<file path="src/rtl/alu_serial_driver.sv">
// Bit-serial sequencer for a 1-bit ALU slice: feeds operands LSB first, chains the
// carry through a register and assembles result, zero and overflow at the MSB edge.
module alu_serial_driver #(
    parameter int WIDTH = 32
) (
    input  logic             clk,
    input  logic             rst_n,
    input  logic             start,
    input  logic [5:0]       funct,
    input  logic [WIDTH-1:0] opA,
    input  logic [WIDTH-1:0] opB,
    output logic             busy,
    output logic             done,
    output logic [WIDTH-1:0] result,
    output logic             zero,
    output logic             overflow,
    output logic             slice_a,
    output logic             slice_b,
    output logic             slice_cin,
    output logic [5:0]       slice_sig,
    output logic             slice_less,
    input  logic             slice_out,
    input  logic             slice_cout
);

    localparam int IW = (WIDTH > 1) ? $clog2(WIDTH) : 1;

    localparam logic [5:0] F_AND = 6'h24;
    localparam logic [5:0] F_OR  = 6'h25;
    localparam logic [5:0] F_SUB = 6'h22;
    localparam logic [5:0] F_SLT = 6'h2A;

    typedef enum logic [1:0] {
        S_IDLE,
        S_RUN,
        S_DONE
    } state_t;

    state_t           state, state_nxt;
    logic [WIDTH-1:0] a_q, b_q, shadow;
    logic [WIDTH-1:0] fin;
    logic [5:0]       funct_q;
    logic [IW-1:0]    idx;
    logic             carry;
    logic             run, last;
    logic             start_neg_b;
    logic             op_slt, op_no_ovf;
    logic             less, ovf_nxt;

    assign run  = (state == S_RUN);
    assign last = run && (idx == IW'(WIDTH - 1));

    // SUB and SLT seed the carry with 1 to complete the two's complement of B.
    assign start_neg_b = (funct == F_SUB) || (funct == F_SLT);
    assign op_slt      = (funct_q == F_SLT);
    assign op_no_ovf   = (funct_q == F_AND) || (funct_q == F_OR) || op_slt;

    // Sign of A-B corrected for overflow; carry-in to the MSB cancels out.
    assign less    = a_q[WIDTH-1] ^ ~b_q[WIDTH-1] ^ slice_cout;
    assign ovf_nxt = op_no_ovf ? 1'b0 : (carry ^ slice_cout);

    always_comb begin
        fin            = shadow;
        fin[WIDTH-1]   = slice_out;
        if (op_slt) begin
            fin    = '0;
            fin[0] = less;
        end
    end

    always_comb begin
        state_nxt = state;
        case (state)
            S_IDLE:  if (start) state_nxt = S_RUN;
            S_RUN:   if (last)  state_nxt = S_DONE;
            S_DONE:  state_nxt = S_IDLE;
            default: state_nxt = S_IDLE;
        endcase
    end

    always_ff @(posedge clk or negedge rst_n) begin
        if (!rst_n) begin
            state    <= S_IDLE;
            a_q      <= '0;
            b_q      <= '0;
            funct_q  <= '0;
            shadow   <= '0;
            idx      <= '0;
            carry    <= 1'b0;
            result   <= '0;
            zero     <= 1'b0;
            overflow <= 1'b0;
        end else begin
            state <= state_nxt;
            if (state == S_IDLE && start) begin
                a_q     <= opA;
                b_q     <= opB;
                funct_q <= funct;
                shadow  <= '0;
                idx     <= '0;
                carry   <= start_neg_b;
            end else if (run) begin
                shadow[idx] <= slice_out;
                carry       <= slice_cout;
                idx         <= idx + 1'b1;
                if (last) begin
                    result   <= fin;
                    zero     <= (fin == '0);
                    overflow <= ovf_nxt;
                end
            end
        end
    end

    assign busy       = run;
    assign done       = (state == S_DONE);
    assign slice_a    = run ? a_q[idx] : 1'b0;
    assign slice_b    = run ? b_q[idx] : 1'b0;
    assign slice_cin  = run ? carry : 1'b0;
    assign slice_sig  = run ? funct_q : 6'h00;
    assign slice_less = 1'b0;

endmodule
</file>
<file path="config.mk">
export PLATFORM = ihp-sg13g2
export DESIGN_NAME = alu_serial_driver
export DESIGN_NICKNAME = d
export VERILOG_FILES = /design/src/rtl/alu_serial_driver.sv
export SDC_FILE = /design/constraint.sdc
export NUM_CORES = 1
export LEC_CHECK = 0
export ABC_AREA = 1
export ABC_CLOCK_PERIOD_IN_PS = 1200
export BUFFER_PORTS_ARGS = -buffer_cell sg13g2_buf_1
export CAP_MARGIN = 25
export CORE_MARGIN = 20
export CORE_UTILIZATION = 55
export DETAILED_ROUTE_END_ITERATION = 8
export PLACE_DENSITY = 0.89
export SYNTH_ARGS = -nofsm -noshare
export SYNTH_HDL_FRONTEND = slang
export SYNTH_SLANG_ARGS = --single-unit
</file>
<file path="constraint.sdc">
create_clock -name clk -period 1.2 [get_ports clk]
set_input_delay 0.18 -clock clk [delete_from_list [all_inputs] [get_ports clk]]
set_output_delay 0.18 -clock clk [all_outputs]
set_load 0.02 [all_outputs]
</file>
Yosys cells after proc, flatten, opt, wreduce, memory -nomap -nowiden
Cells that the tools add are included.
- input port bits: 75
- output and inout bits: 46
- register bits after elaboration: 144
- reductions and logical operators: 11
- equal/unequal tests: 10
- add/subtract/negate cells: 1
- muxes and demuxes: 22
- bitwise logic cells: 5
- order comparisons: 2
- operators by type and width (operator ; number):
    $mux 32 ; 3
    $bwmux 32 ; 1
    $logic_not 32->1 ; 1
    $eq 6x6->1 const B ; 5
    $bmux 1 s5 ; 2
    $mux 5 ; 2
    $mux 1 ; 9
    $lt 5x6->1 const B ; 1
    $mux 6 ; 1
    $add 5x1->5 const B ; 1
    $demux 1 s5 ; 1
    $eq 5x5->1 const B ; 1
    $ge 5x1->1 const B ; 1
    $mux 2 ; 2
    $pmux 2 s2 ; 1
    $logic_and 1x1->1 ; 3
    $logic_or 1x1->1 ; 3
    $reduce_and 3->1 ; 1
    $xor 1x1->1 ; 3
    $eq 2x1->1 const B ; 1
    $eq 2x2->1 const B ; 1
    $logic_not 2->1 ; 1
    $ne 2x1->1 const B ; 1
    $ne 2x2->1 const B ; 1
    other kinds (3) ; 4

Depth between registers and ports, before layout
Gate-level depths: netlist (run 1).
- word-level depth: 7
- gate-level depth with buffers: 12
- depth with buffers taken out: 11

Worst setup path before layout (run 1)
Ideal clock, no wire load.
- path kind: register to output
- from: register idx[0]
- to: output port slice_a
- setup slack: 0.059 ns
- arrival time: 0.961 ns
- cell stages (with the launch flop): 10
- buffers on the path: 1
- cells stage by stage: dfrbpq_1 -> inv_1 -> nor2_2 -> buf_2 -> a22oi_1 -> a21oi_1 -> nor2_1 -> nand2_1 -> nor2_1 -> nor2_1
- word-level cells in the longest chain between the ends: 3
- RTL lines (element ; line ; RTL):
    start, declared ; 43 ; logic [IW-1:0] idx;
    start signal, assigned ; 105 ; idx <= idx + 1'b1;
    $bmux 1 s5 ; 117 ; assign slice_a = run ? a_q[idx] : 1'b0;
    $mux 1 (not written as such) ; 117 ;
    $mux 1 ; 117 ;
    end, declared ; 17 ; output logic slice_a,
Every way passes these cells. The select of a mux whose other input is x is not followed.

Worst setup path in the final report (run 1)
- from: register idx[1]
- to: output port slice_a
The elaborated chain is that of the path after synthesis.

==> results.ini, run 1 <==
[sta]
skew_ps = 12.5
max_freq_mhz = 621
period_share = 1.34
setup_violations = 15
drv_fanout = 1
rsz0062_at_grt = true
min_period_ps = 1610
finalHoldViolCount = 0
tightest_slew_ps = 267
post-route-worst-setup-slack_ps = -411
relSlewSlack = 0.894
maxSlewViolCount = 0

[die]
die_y_um = 187
pin_count = 121
die_w_um = 187
start_util = 0.564
die-area_mm2 = 0.0349
nWellTaps = 0
core_area_mm2 = 0.0210
rows = 38

[pwr]
p_per_area_mw_per_mm2 = 1360
combPwrFrac = 0.274
p_int_uw = 16200
p_switching_uw = 6150
swShare = 0.276
irDropWorstVdd_mv = 15.6
static-leakage-power_uw = 0.467
p_total_uw = 22300
power_frac_seq = 0.466
clkPwrFrac = 0.260

[cells_and_area]
area_delta_synth_final_pct = 38.5
final_common_cell = buf_1
final_nets = 1002
final_cell_mix = buf_1 (170), dfrbpq_1 (138), a21oi_1 (81)
final_cells = 940
fin_util = 0.781
drive_gt1_frac = 0.213
antenna_cells = 0

[grt]
antenna_found_initial = 0
overflow = 0
grt_pass1_wl_mm = 45.5
grt_pass1_vias = 6042
grt_max_degree = 17
grt_usage = 0.118

[worst_setup_path]
start_kind = register
r2r_end = overflow$_DFFE_PN0P_
cpPeakStageDelay_ps = 220
critPathRequiredTime_ps = 1020
cp-end-kind = primary output
r2r_start = idx[3]$_DFFE_PN0P_
crit_arrival_ps = 1430
slowest_stage = dfrbpq_2
worstPathMaxFanout = 7
crit_type = register to primary output
cp_cell_sequence = buf_2 > nor2_2 > buf_8 > a22oi_1 > a21oi_1 > nor2_1 > nand2_1 > nor2_2 > nor2_2 > buf_2
crit_top_cell = nor2_2
ff2ff_path_depth = 7
regToRegSetupSlack_ps = -60

[placement]
gp_congestion = 0.556
portBuffers = 119
dp.cells = 809
hpwl_mm = 19.8

[min_path]
worstHoldEndpoint = a_q[21]$_DFFE_PN0P_
hold_path.class = primary input to register
holdPathStages = 2
hold_start = opA[21]

[synthesis]
syn_area_mm2 = 0.0119
yosysUniqueCellTypes = 27
yosysWarnings = 1
ys_top_cells_by_area = dfrbpq_1 (59%), mux2_1 (10%), a21oi_1 (6.8%)
yosysSeqAreaShare = 0.590
ys_ff_latch = 143
synthesis.nets = 703
synthCells = 628
avgSynthCellArea_um2 = 18.9
synth_top_area_share = 0.590
yosys.area.top_type = dfrbpq_1

[clock_tree]
cts-root-buf = buf_8
cts_sinks = 143
clock_latency_ps = 380
cts_made_buffers = 49
cts_max_level = 5
clk_path_buf_depth = 3
cts_tree = built
path_clk_slew_ps = 30

[run_status]
status = finished with violations
violations = fanout limit, setup timing

[flow_run]
cap_viol_max_count = 0

[drt]
wl_per_cell_um = 34.1
first_pass_iters = 5
antenna_left = 0
route.detailed.drc = 0
drt_iter0_drc = 516
routed_via_density = 6.76
vias = 6354
wirelength_mm = 32.0

per-layer routing:
layer,GRT usage,vias up,wire (µm),share of wire
Metal1,-,2903,-,-
Metal2,0.319,3006,16500,0.51
Metal3,0.153,441,11800,0.37
Metal4,0.0194,4,3690,0.12
Metal5,0,-,37,0.0012
power by group through the flow:
stage	logic (µW)	clock network, µW	registers, µW
6_report	6110	5810	10400
5_1_grt	6510	6010	10600
4_1_cts	5510	5730	10300
3_5_place_dp	4730	0	10400
3_3_place_gp	4490	0	10300
2_1_floorplan	3020	0	10200
flip-flops by register name, indices dropped and copies added, names as in the netlist:
signal,flops
state,2
carry,1
idx,5
shadow,31
zero,1
b_q,32
a_q,32
result,32
overflow,1
funct_q,6
cell usage after synthesis:
cell,instances
nand2_2,6
xor2_1,1
nor2_1,63
a21oi_1,89
nor2b_1,3
nor2_2,7
dfrbpq_1,143
o21ai_1,25
buf_2,10
inv_2,1
nand2b_1,1
buf_8,2
nor3_2,1
a22oi_1,39
inv_1,45
inv_4,3
nor3_1,20
buf_4,4
nand3_1,24
nand2_1,26
mux2_1,66
xnor2_1,2
nand4_1,2
nand3b_1,1
a21o_1,16
buf_1,27
tielo,1
kinds of logic after synthesis:
logic type,count (synthesis),share of synthesized area
DFF,143,0.590
and+or+nand+nor,154,0.107
AOI/OAI and AO/OA,169,0.140
xor gates and xnor gates,3,0.00367
muxes,66,0.101
buffers and inverters,92,0.0570
other,1,0.000612
critical path, delay by kind of cell (launching register included):
kind                   cells  cell delay, ps
AND/OR/NAND/NOR            5             340
buffers and inverters      3             290
flip-flops                 1             220
AO/OA/AOI/OAI              2             200
how the worst max path moves through the flow:
stage,startpoint,to,slack (ps),depth (start not counted)
finish,idx[1]$_DFFE_PN0P_,slice_a,-410,10
global placement,idx[1]$_DFFE_PN0P_,slice_b,4,10
detailed placement,idx[1]$_DFFE_PN0P_,result[30]$_DFFE_PN0P_,-160,9
CTS,idx[1]$_DFFE_PN0P_,slice_b,-410,10
floorplan,idx[0]$_DFFE_PN0P_,slice_a,60,9
global route,idx[1]$_DFFE_PN0P_,slice_b,-500,10
layout make-up:
cell class / instances / area, µm²
clock buffers: 49 / 1500
inverters: 49 / 303
tie cells: 1 / 7.26
fillers: 684 / 4600
clock inverters: 15 / 81.6
flip-flops and latches: 143 / 7010
multi-input cells: 392 / 4390
repair buffers: 291 / 3130
through the flow:
stage               setup WS, ps  instance area (µm²)  setup TNS, ps  hold slack [ps]
floorplan                   59.2                11900              0              273
global placement            3.72                13300              0              279
detailed placement          -159                13400          -1470              284
CTS                         -413                15800          -1400           0.0946
global route                -504                16400          -2740            -1.71
finish                      -411                16400          -1430             14.6
timing repair:
action                                  4_1_cts  5_1_grt
resized for setup                            46       70
pin swaps                                    12       17
cloned                                        0        0
hold buffers                                 31       13
endpoints found under the hold margin        31       13
endpoints found under the setup margin       25       94
setup buffers                                11       14
Note: power is estimated with default switching activity, not from simulation.
==> inputs of run 2 (changes only) <==
- CORE_UTILIZATION: 55 -> 56
- PLACE_DENSITY: 0.89 -> 0.9
==> run 2 against run 1 <==
Net effect:
- the run still ends with fanout limit, setup timing unresolved
- fmax decreased by 3.1%
- clock skew increased by 0.84 ps
- setup slack got worse by 52 ps
- sequential cell count unchanged
- critical path type unchanged
- critical endpoint unchanged
- largest power group unchanged
==> results.ini, run 2 (synthesis results as in run 1) <==
[worst_setup_path]
cpPeakStageDelay_ps = 230
crit_top_cell = nor2_2
critPathTopFamily = simple AND/OR/NAND/NOR gates
cp_num_buf_inv = 2
crit_type = register to primary output
r2r_start = idx[2]$_DFFE_PN0P_
ff2ff_path_depth = 7
regToRegSetupSlack_ps = -80
cp-end-kind = primary output
start_kind = register
critPathRequiredTime_ps = 1020
worstPathMaxFanout = 6
r2r_end = shadow[5]$_DFFE_PN0P_
cp_cell_sequence = nor2_2 > buf_1 > a22oi_1 > a21oi_2 > nor2_1 > nand2_1 > nor2_2 > nor2_2 > buf_8
slowest_stage = dfrbpq_2
crit_arrival_ps = 1480

[cells_and_area]
seqCellArea_mm2 = 0.00702
final_cells = 950
final_common_cell = buf_1
drive_gt1_frac = 0.207
fin_util = 0.811
area_delta_synth_final_pct = 38.6
reg_top3 = a_q (32), b_q (32), result (32)
antenna_cells = 0
n_fill_cell = 619
final_nets = 1012
multiInputGateArea_mm2 = 0.00433
final_cell_mix = buf_1 (176), dfrbpq_1 (137), a21oi_1 (85)

[grt]
grt_pass1_vias = 6020
antenna_found_initial = 0
grt_pass1_wl_mm = 44.4
overflow = 0
grt_max_degree = 17
grt_usage = 0.115

[drt]
dr.max_layer_used = Metal5
wl_metal4_mm = 4.32
drt_iter0_drc = 677
wl_metal3_mm = 12.2
route.detailed.drc = 0
antenna_left = 0
vias = 6656
wl_per_cell_um = 35.6
routed_via_density = 7.01
wirelength_mm = 33.8
first_pass_iters = 5
wl_metal2_mm = 17.3

[clock_tree]
clock_latency_ps = 370
cts_tree = built
cts_made_buffers = 49
cts-root-buf = buf_8
clk_path_buf_depth = 3
path_clk_slew_ps = 30
cts_max_level = 5
cts_sinks = 143

[sta]
period_share = 1.39
relSlewSlack = 0.895
drv_fanout = 1
min_period_ps = 1660
post-route-worst-setup-slack_ps = -464
finalHoldViolCount = 0
setup_violations = 51
rsz0062_at_grt = true
max_freq_mhz = 601
skew_ps = 13.4
fin_hold_ws_ps = 18.4
tightest_slew_ps = 263
maxSlewViolCount = 0

[die]
core_area_mm2 = 0.0203
rows = 37
die_y_um = 186
start_util = 0.585
die_w_um = 186
die-area_mm2 = 0.0344
nWellTaps = 0
pin_count = 121

[min_path]
worstHoldEndpoint = b_q[29]$_DFFE_PN0P_
holdPathStages = 2
hold_start = opB[29]
hold_path.class = primary input to register

[placement]
portBuffers = 119
hpwl_mm = 19.9
dp.cells = 806
gp_congestion = 0.575
place_ws_ps = -96.6

[run_status]
violations = fanout limit, setup timing
status = finished with violations

[pwr]
irDropWorstVdd_mv = 23.6
static-leakage-power_uw = 0.422
p_per_area_mw_per_mm2 = 1370

[flow_run]
cap_viol_max_count = 0

## run 2: how the worst max path moves through the flow
| stage | from | to | slack, ps | depth (start not counted) |
|---|---|---|---|---|
| 6_report | idx[1]$_DFFE_PN0P_ | slice_a | -460 | 9 |
| 3_5_place_dp | idx[1]$_DFFE_PN0P_ | slice_b | -100 | 10 |
| 4_1_cts | idx[0]$_DFFE_PN0P_ | slice_b | -320 | 10 |
| 2_1_floorplan | idx[0]$_DFFE_PN0P_ | slice_a | 60 | 9 |
| 3_3_place_gp | idx[1]$_DFFE_PN0P_ | slice_b | -10 | 10 |
| 5_1_grt | idx[0]$_DFFE_PN0P_ | slice_b | -540 | 11 |
## run 2: power by group
group	switching (µW)	internal (µW)
combinational	3460	2860
sequential	1050	9410
clock	1810	3990
total	6320	16300
## run 2: final cells by class
cell class              count  share of cell area
clock buffers              49              0.0915
multi-input cells         392               0.263
clock inverters            15             0.00496
flip-flops and latches    143               0.427
tie cells                   1            0.000441
repair buffers            301               0.195
inverters                  49              0.0186
## run 2: timing repair
item	4_1_cts	5_1_grt
gates resized for setup	37	67
hold buffers	33	12
gates cloned	0	0
endpoints found under the setup margin	21	78
pin swaps	7	32
setup buffers	18	18
endpoints found under the hold margin	33	12
## run 2: stage by stage
step | total power, µW | cell area, µm² | TNS (ps)
2_1_floorplan | 13200 | 11900 | 0
3_5_place_dp | 15100 | 13400 | -174
3_3_place_gp | 14700 | 13400 | -11.9
6_report | 22600 | 16400 | -1980
4_1_cts | 21300 | 15800 | -844
5_1_grt | 23300 | 16400 | -6840
## run 2: worst register-to-register path, delay by kind of cell, from the launching register on
kind	cells	stage delay, ps
buffers and inverters	3	410
AND/OR/NAND/NOR	2	320
AO/OA/AOI/OAI	2	200
flip-flops	1	220
## run 2: metal layers
layer,up-vias,GRT usage
Metal1,2925,-
Metal2,3149,0.320
Metal3,577,0.152
Metal4,5,0.00816
Metal5,-,0
==> inputs of run 3 (changes only) <==
- CORE_ASPECT_RATIO: unset -> 1.1
- GPL_ROUTABILITY_DRIVEN: unset -> 0
==> run 3 against run 2 <==
Net effect:
- the run ends with hold timing, fanout limit, setup timing unresolved
- fmax fell by 5.9%
- via count is 2.8% higher
- first-iteration DRC count is 19% higher
- clock skew grew 3.4 ps
- cell area fell by 1.0%
- sequential cell count unchanged
- total power increased by 0.85%
- routed wire length rose by 6.4%
==> results.ini, run 3 (synthesis results as in run 1) <==
[clock_tree]
cts_made_buffers = 49
cts_sinks = 143
cts-root-buf = buf_8
clock_latency_ps = 370
path_clk_slew_ps = 30
cts_max_level = 5
clk_path_buf_depth = 3
cts_tree = built

[worst_setup_path]
r2r_start = idx[2]$_DFFE_PN0P_
cpPeakStageDelay_ps = 210
cp_cell_sequence = inv_2 > nor2_2 > buf_8 > buf_1 > a22oi_1 > a21oi_1 > nor2_1 > nand2_1 > nor2_2 > nor2_2 > buf_8
start_kind = register
slowest_stage = dfrbpq_2
worstPathMaxFanout = 8
regToRegSetupSlack_ps = -100
crit_top_cell = nor2_2
cp-end-kind = primary output
crit_arrival_ps = 1590
crit_type = register to primary output
critPathRequiredTime_ps = 1020
critPathLaunch = idx[1]$_DFFE_PN0P_

[cells_and_area]
final_nets = 1007
area_delta_synth_final_pct = 37.2
fin_util = 0.799
reg_top3 = a_q (32), b_q (32), result (32)
drive_gt1_frac = 0.199
multiInputGateArea_mm2 = 0.00433
n_fill_cell = 640
seqCellArea_mm2 = 0.00701
design_area_mm2 = 0.0163
final_common_cell = buf_1
antenna_cells = 0
final_cells = 945
final_cell_mix = buf_1 (182), dfrbpq_1 (141), a21oi_1 (85)

[min_path]
hold_start = funct[3]
hold_path.class = primary input to register

[sta]
relSlewSlack = 0.857
tns_ps = -1600
drv_fanout = 1
finalHoldViolCount = 1
period_share = 1.47
fin_hold_ws_ps = -4.44
setup_violations = 20
min_period_ps = 1770
maxSlewViolCount = 0
tightest_slew_ps = 358
skew_ps = 16.7
post-route-worst-setup-slack_ps = -568
rsz0062_at_grt = true
max_freq_mhz = 566

[die]
rows = 39
die-area_mm2 = 0.0344
nWellTaps = 0
start_util = 0.582
die_w_um = 179
pin_count = 121
die_y_um = 193
core_area_mm2 = 0.0204

[drt]
drt_iter0_drc = 805
wirelength_mm = 36.0
routed_via_density = 7.24
wl_per_cell_um = 38.1
vias = 6841
route.detailed.drc = 0
antenna_left = 0
first_pass_iters = 5

[grt]
grt_max_degree = 17
grt_pass1_vias = 6218
grt_usage = 0.131
antenna_found_initial = 0
overflow = 0
grt_pass1_wl_mm = 49.4

[pwr]
p_per_area_mw_per_mm2 = 1400
irDropWorstVdd_mv = 23.3
static-leakage-power_uw = 0.432

[run_status]
violations = hold timing, fanout limit, setup timing
status = finished with violations

[placement]
dp.cells = 816
hpwl_mm = 20.8
place_area_mm2 = 0.0133
portBuffers = 119

[flow_run]
cap_viol_max_count = 0

[run 3: changes by cell type in the layout (fill, tap and decap cells not counted), moves of 3 or more]
cell | previous run | this run
dfrbpq_1 | 137 | 141
dfrbpq_2 | 6 | 2
buf_8 | 55 | 52
dlygate4sd3_1 | 45 | 39
buf_1 | 176 | 182
[run 3: area by class of cell]
| cell class | instances | share of cell area |
|---|---|---|
| sequential | 143 | 0.431 |
| multi-input combinational | 392 | 0.266 |
| timing repair buffer | 296 | 0.187 |
| clock buffer | 49 | 0.0924 |
| inverter | 49 | 0.0187 |
| clock inverter | 15 | 0.00502 |
| tie | 1 | 0.000446 |
[run 3: worst max-delay path, delay by kind of cell, from the launching register on]
| kind | cells | cell delay (ps) |
|---|---|---|
| simple gates | 5 | 470 |
| buf+inv | 4 | 310 |
| compound gates | 2 | 220 |
| flops | 1 | 210 |
[run 3: layer usage]
layer / track usage / wire length, µm / vias up / part of all wire
Metal1: - / - / 2912 / -
Metal4: 0.0266 / 5530 / 24 / 0.15
Metal5: 0 / 61 / - / 0.0017
Metal3: 0.164 / 12800 / 664 / 0.36
Metal2: 0.358 / 17600 / 3241 / 0.49
[run 3: timing repair]
action                                  CTS  global route
hold buffers                             37             2
resized for setup                        45            62
hold endpoints to repair                 37             2
cloned                                    0             0
pin swaps                                12            15
setup buffers                            17            10
endpoints found under the setup margin   20           120
[run 3: power breakdown]
part           internal [µW]  switching (µW)
clock network           3990            1870
logic                   2800            3600
registers               9390            1100
total                  16200            6580
[run 3: final timing paths]
| path | endpoint | cells past startpoint |
|---|---|---|
| min in group asynchronous | a_q[31]$_DFFE_PN0P_ | 2 |
| hold / removal | funct_q[3]$_DFFE_PN0P_ | 3 |
| setup reg to reg | shadow[7]$_DFFE_PN0P_ | 7 |
| setup / recovery | slice_b | 11 |
| hold reg to reg | result[11]$_DFFE_PN0P_ | 2 |
| max in group asynchronous | b_q[5]$_DFFE_PN0P_ | 3 |
[run 3: metrics by stage]
stage                     hold slack, ps  total power [µW]  worst slack [ps]
after floorplan                      273             13200              59.2
final                              -4.44             22800              -568
after detailed placement             287             15100             -79.9
after CTS                          0.702             21600              -367
after global routing               -42.1             23400              -624
after global placement               283             14800              4.82
